`config.mk`:
```
export PLATFORM = ihp-sg13g2
export DESIGN_NAME = hdc_bundle_encoder
export DESIGN_NICKNAME = d
export VERILOG_FILES = /design/src/rtl/hdc_pkg.sv /design/src/rtl/hdc_bit_acc.sv /design/src/rtl/hdc_bundle_encoder.sv
export SDC_FILE = /design/constraint.sdc
export NUM_CORES = 2
export LEC_CHECK = 0
export BUFFER_PORTS_ARGS = -buffer_cell sg13g2_buf_4
export CAP_MARGIN = 20
export CELL_PAD_IN_SITES_DETAIL_PLACEMENT = 2
export CELL_PAD_IN_SITES_GLOBAL_PLACEMENT = 2
export CORE_AREA = 18 18 412 415
export CTS_BUF_LIST = sg13g2_buf_8 sg13g2_buf_16
export DETAILED_ROUTE_END_ITERATION = 8
export DIE_AREA = 0 0 430 433
export GPL_TIMING_DRIVEN = 1
export PLACE_DENSITY_LB_ADDON = 0.1
export SETUP_SLACK_MARGIN = 0.02
export SYNTH_ARGS = -nofsm -noshare
export SYNTH_HDL_FRONTEND = slang
export SYNTH_SLANG_ARGS = --single-unit
```
`constraint.sdc`:
```
create_clock -name clk -period 2.3 [get_ports clk]
set_input_delay 0.23 -clock clk [delete_from_list [all_inputs] [get_ports clk]]
set_output_delay 0.23 -clock clk [all_outputs]
set_load 0.02 [all_outputs]
```
`src/rtl/hdc_pkg.sv`:
```
// Shared types for the HDC bundling encoder: FSM state encoding and mode bit positions.
package hdc_pkg;

    typedef enum logic [1:0] {
        IDLE   = 2'd0,
        ACC    = 2'd1,
        THRESH = 2'd2,
        OUT    = 2'd3
    } hdc_enc_state_e;

    localparam int unsigned HDC_MODE_BIND = 0;
    localparam int unsigned HDC_MODE_AUTO = 1;

endpackage

```
`src/rtl/hdc_bit_acc.sv`:
```
// Per-dimension ones counter: cleared on clr, increments by one_bit on each enabled beat.
module hdc_bit_acc #(
    parameter int CNT_W = 8
) (
    input  logic             clk,
    input  logic             rst_n,
    input  logic             clr,
    input  logic             en,
    input  logic             one_bit,
    output logic [CNT_W-1:0] acc
);

    always_ff @(posedge clk or negedge rst_n) begin
        if (!rst_n) begin
            acc <= '0;
        end else if (clr) begin
            acc <= '0;
        end else if (en) begin
            acc <= acc + {{(CNT_W-1){1'b0}}, one_bit};
        end
    end

endmodule

```
`src/rtl/hdc_bundle_encoder.sv`:
```
// Session-based HDC bundling encoder: optional XOR bind, per-dimension ones counts,
// strict-greater threshold (manual or N/2) and a held valid/ready result.
module hdc_bundle_encoder
    import hdc_pkg::*;
#(
    parameter int DIM   = 64,
    parameter int CNT_W = 8
) (
    input  logic             clk,
    input  logic             rst_n,
    input  logic             start,
    input  logic             clr,
    input  logic [CNT_W-1:0] cfg_cnt,
    input  logic [CNT_W-1:0] cfg_thre,
    input  logic [1:0]       cfg_mode,
    input  logic             in_valid,
    output logic             in_ready,
    input  logic [DIM-1:0]   in_data,
    input  logic [DIM-1:0]   in_key,
    output logic             out_valid,
    input  logic             out_ready,
    output logic [DIM-1:0]   out_enc,
    output logic             busy
);

    hdc_enc_state_e state, state_nxt;

    logic [CNT_W-1:0]            cnt_q;
    logic [CNT_W-1:0]            thre_q;
    logic [1:0]                  mode_q;
    logic [CNT_W-1:0]            beat_cnt;
    logic [CNT_W-1:0]            beat_cnt_inc;
    logic [DIM-1:0]              enc_q;
    logic [DIM-1:0]              enc_nxt;
    logic [DIM-1:0][CNT_W-1:0]   acc;
    logic [CNT_W-1:0]            te;

    logic start_acc;
    logic beat_acc;
    logic last_beat;
    logic acc_clr;

    assign in_ready  = (state == ACC);
    assign out_valid = (state == OUT);
    assign busy      = (state != IDLE);
    assign out_enc   = enc_q;

    // clr wins over start and beats, so neither counts as accepted while it is high
    assign start_acc    = start && (state == IDLE) && !clr;
    assign beat_acc     = in_valid && in_ready && !clr;
    assign beat_cnt_inc = beat_cnt + {{(CNT_W-1){1'b0}}, 1'b1};
    assign last_beat    = beat_acc && (beat_cnt_inc == cnt_q);
    assign acc_clr      = clr || start_acc;

    assign te = mode_q[HDC_MODE_AUTO] ? (cnt_q >> 1) : thre_q;

    always_comb begin
        enc_nxt = '0;
        for (int unsigned d = 0; d < DIM; d++) begin
            enc_nxt[d] = (acc[d] > te);
        end
    end

    always_comb begin
        state_nxt = state;
        if (clr) begin
            state_nxt = IDLE;
        end else begin
            case (state)
                IDLE:    if (start) state_nxt = (cfg_cnt == '0) ? THRESH : ACC;
                ACC:     if (last_beat) state_nxt = THRESH;
                THRESH:  state_nxt = OUT;
                OUT:     if (out_ready) state_nxt = IDLE;
                default: state_nxt = IDLE;
            endcase
        end
    end

    always_ff @(posedge clk or negedge rst_n) begin
        if (!rst_n) begin
            state    <= IDLE;
            cnt_q    <= '0;
            thre_q   <= '0;
            mode_q   <= '0;
            beat_cnt <= '0;
            enc_q    <= '0;
        end else begin
            state <= state_nxt;
            if (clr) begin
                beat_cnt <= '0;
                enc_q    <= '0;
            end else begin
                if (start_acc) begin
                    cnt_q    <= cfg_cnt;
                    thre_q   <= cfg_thre;
                    mode_q   <= cfg_mode;
                    beat_cnt <= '0;
                end else if (beat_acc) begin
                    beat_cnt <= beat_cnt_inc;
                end
                if (state == THRESH) begin
                    enc_q <= enc_nxt;
                end
            end
        end
    end

    for (genvar d = 0; d < DIM; d++) begin : g_acc
        hdc_bit_acc #(
            .CNT_W(CNT_W)
        ) u_acc (
            .clk    (clk),
            .rst_n  (rst_n),
            .clr    (acc_clr),
            .en     (beat_acc),
            .one_bit(in_data[d] ^ (mode_q[HDC_MODE_BIND] & in_key[d])),
            .acc    (acc[d])
        );
    end

endmodule

```
==> impl_metrics.toml <==
[power]
power.density_cell_area_nw_per_um2 = 416
irDropWorstVdd_v = 0.0139
p_leak_nw = 5270
power.total_w = 0.0310

[global_routing]
grt_max_degree = 17
gr-usage-all-layers = 0.117
first_global_vias = 33800
grt_first_pass_wirelength_um = 258000
grt.overflow.total = 0
antenna_found_initial = 2

[drt]
metal4_wirelength_from_detailed_routing_um = 2340
antenna_violating_nets_post_route = 0
detail_route.wirelength_um = 169000
wl_metal2_um = 90900
via_count = 31100
viasPerCell = 6.40
drtIter0Drc = 1443
residual_drc = 0
drtPass1Iterations = 7
wl_per_cell_um = 34.8
metal3RoutedLength_um = 76100

[floorplanning]
floorplan.die_area_um2 = 186000
core_area_um2 = 155000
initial_core_util = 0.439
tapcell.inserted = 0
rows = 104
ioPinCount = 219
die_height_um = 433
die_w_um = 430

[timing]
maximum_clock_frequency_ghz = 0.489
finalSetupViolations = 0
worst_pin_slew_ps = 529
pins_over_their_fanout_limit = 1
fin_crit_sh = 0.890
worst_max_slew_margin_expressed_relative_to_the_limit = 0.789
layout_min_cycle_time_ps = 2050
rsz0062_at_grt = "no"
worst_clock_skew_ps = 12.6
finalSetupTns_ps = 0
finalMaxSlewViolations = 0
hold-worst-slack_ps = 87.6
total_count_of_hold_check_failures_in_the_final_report = 0

[placed_design]
gpl.final_weighted_congestion = 0.493
portBuffers = 218
hpwl_um = 132000

[logic_synthesis]
yosys_warnings = 1
yosysSeqAreaShare = 0.436
flip_flop_and_latch_count_after_synthesis = 604
synth-main-ff-cell = "dfrbpq_1"
syn_area_um2 = 67900
avgSynthCellArea_um2 = 14.7
mappedNetlistNets = 4775
synth.lib_cells_used.distinct = 36
synthCells = 4623

[clock_tree]
clk_latency_ps = 350
clock_tree_from_tritoncts = "done"
cts.root.buffer_cell = "buf_16"
cts_sinks = 604
clockBufferDepth = 3
cts.clk_slew.worst_paths_ps = 30
post-cts-setup-buffers = 0
cts_htree_levels = 4
tritoncts.num_buffers = 93

[finish]
mostFrequentLayoutCell = "nor2_1"
layout.cells.most_common_list = "nor2_1 (785), dfrbpq_1 (604), nand2_1 (409), buf_1 (381), xnor2_1 (357)"
multi_input_comb_area_um2 = 31600
area.sequential_um2 = 29600
ant_cells = 0
syn_to_final_growth_pct = 10.0
fraction_of_layout_instances_using_a_drive_strength_above_1 = 0.105
filler_cell_count = 9955
design.final.nets = 5017

[setup_path]
crit_arrival_ps = 2270
critPathLaunch = "mode_q[1]"
worstReg2RegStart = "mode_q[1]"
rrSetupSlack_ps = 250
crit_required_ps = 2520
worstSetupPathType = "reg2reg"
timing.critical_path.to_type = "flip-flop"
critical_path_peak_fanout = 8
start_kind = "flip-flop"

[outcome]
outcome = "complete, but fails checks"
violations_in_the_final_reports = "fanout limit"

[min_path]
hold_path_class = "in2reg"
timing.hold.worst.start = "cfg_mode[0]"

[flow_run]
max_cap_violations = 0
==> report_power, final <==
| group | internal, W | switching [W] |
|---|---|---|
| registers | 0.0145 | 0.000190 |
| clock network | 0.00613 | 0.00334 |
| logic | 0.00203 | 0.00484 |
==> kinds of logic (layout without fill, tap and decap cells) <==
logic type	Yosys count	after routing	synth area share
DFF	604	604	0.436
and+or+nand+nor	1816	1816	0.221
muxes	27	27	0.00722
AOI/OAI and AO/OA	762	762	0.118
buffers and inverters	854	1099	0.0979
xor gates and xnor gates	560	560	0.120
==> synthesized netlist by cell type (28+ instances only) <==
library cell,count,area [um^2]
and2_1,60,544
inv_1,260,1420
nand2b_1,67,608
o21ai_1,293,2660
buf_1,406,2950
nand2_1,409,2970
a22oi_1,165,1790
nor2_1,786,5700
buf_2,129,1170
xnor2_1,357,5180
a21oi_1,155,1410
nor3_2,28,457
dfrbpq_1,604,29600
nor3_1,133,1210
nand4_1,47,512
xor2_1,203,2950
nand3_1,146,1320
a221oi_1,135,1960
nor2_2,28,305
buf_4,39,566
==> flip-flops by register name, indices dropped and copies added, names as in the netlist <==
name             flops
g_acc.u_acc.acc    512
state                2
mode_q               2
cnt_q                8
out_enc             64
beat_cnt             8
thre_q               8
==> routing by layer <==
metal   up-vias  global-route usage  part of all wire
Metal5        -            0.000110           0.00052
Metal4        7            0.000999             0.014
Metal3      301               0.190              0.45
Metal2    14800               0.283              0.54
Metal1    16000                   -                 -
==> worst paths after layout <==
check,to,cells past startpoint
max in group asynchronous,thre_q[6],5
worst max-delay path,out_enc[19],11
worst max register to register,out_enc[19],11
worst min register to register,out_enc[46],2
min in group asynchronous,g_acc[21].u_acc.acc[1],2
worst min-delay path,mode_q[0],2
==> what timing repair did <==
action                                  4_1_cts  5_1_grt
gates resized for setup                       0        1
hold buffers                                  3       12
endpoints found under the hold margin         3       12
endpoints found under the setup margin        0        1
==> final cells by class <==
type | count | share of cell area
clock buffers | 97 | 0.0589
repair buffers | 740 | 0.102
inverters | 261 | 0.0190
multi-input cells | 3165 | 0.424
clock inverters | 1 | 0.000146
flip-flops and latches | 604 | 0.396
==> worst max-delay path, cell delays in order, from the launching register on <==
cell,delay (ps)
dfrbpq_1,270
buf_2,170
or2_1,190
nand2_1,330
buf_2,220
buf_2,170
buf_1,100
a22oi_1,90
nor2_1,60
nor3_1,110
o21ai_1,110
and2_1,90
==> stage by stage <==
step	cells	utilization	instance area (um^2)	setup WS (ps)
6_report	4868	0.483	74700	253
4_1_cts	4856	0.481	74500	218
3_3_place_gp	4755	0.452	70000	302
2_1_floorplan	4623	-	67900	676
5_1_grt	4868	0.483	74700	76.8
3_5_place_dp	4755	0.452	70000	229
Power figures use the tool's default switching activity.
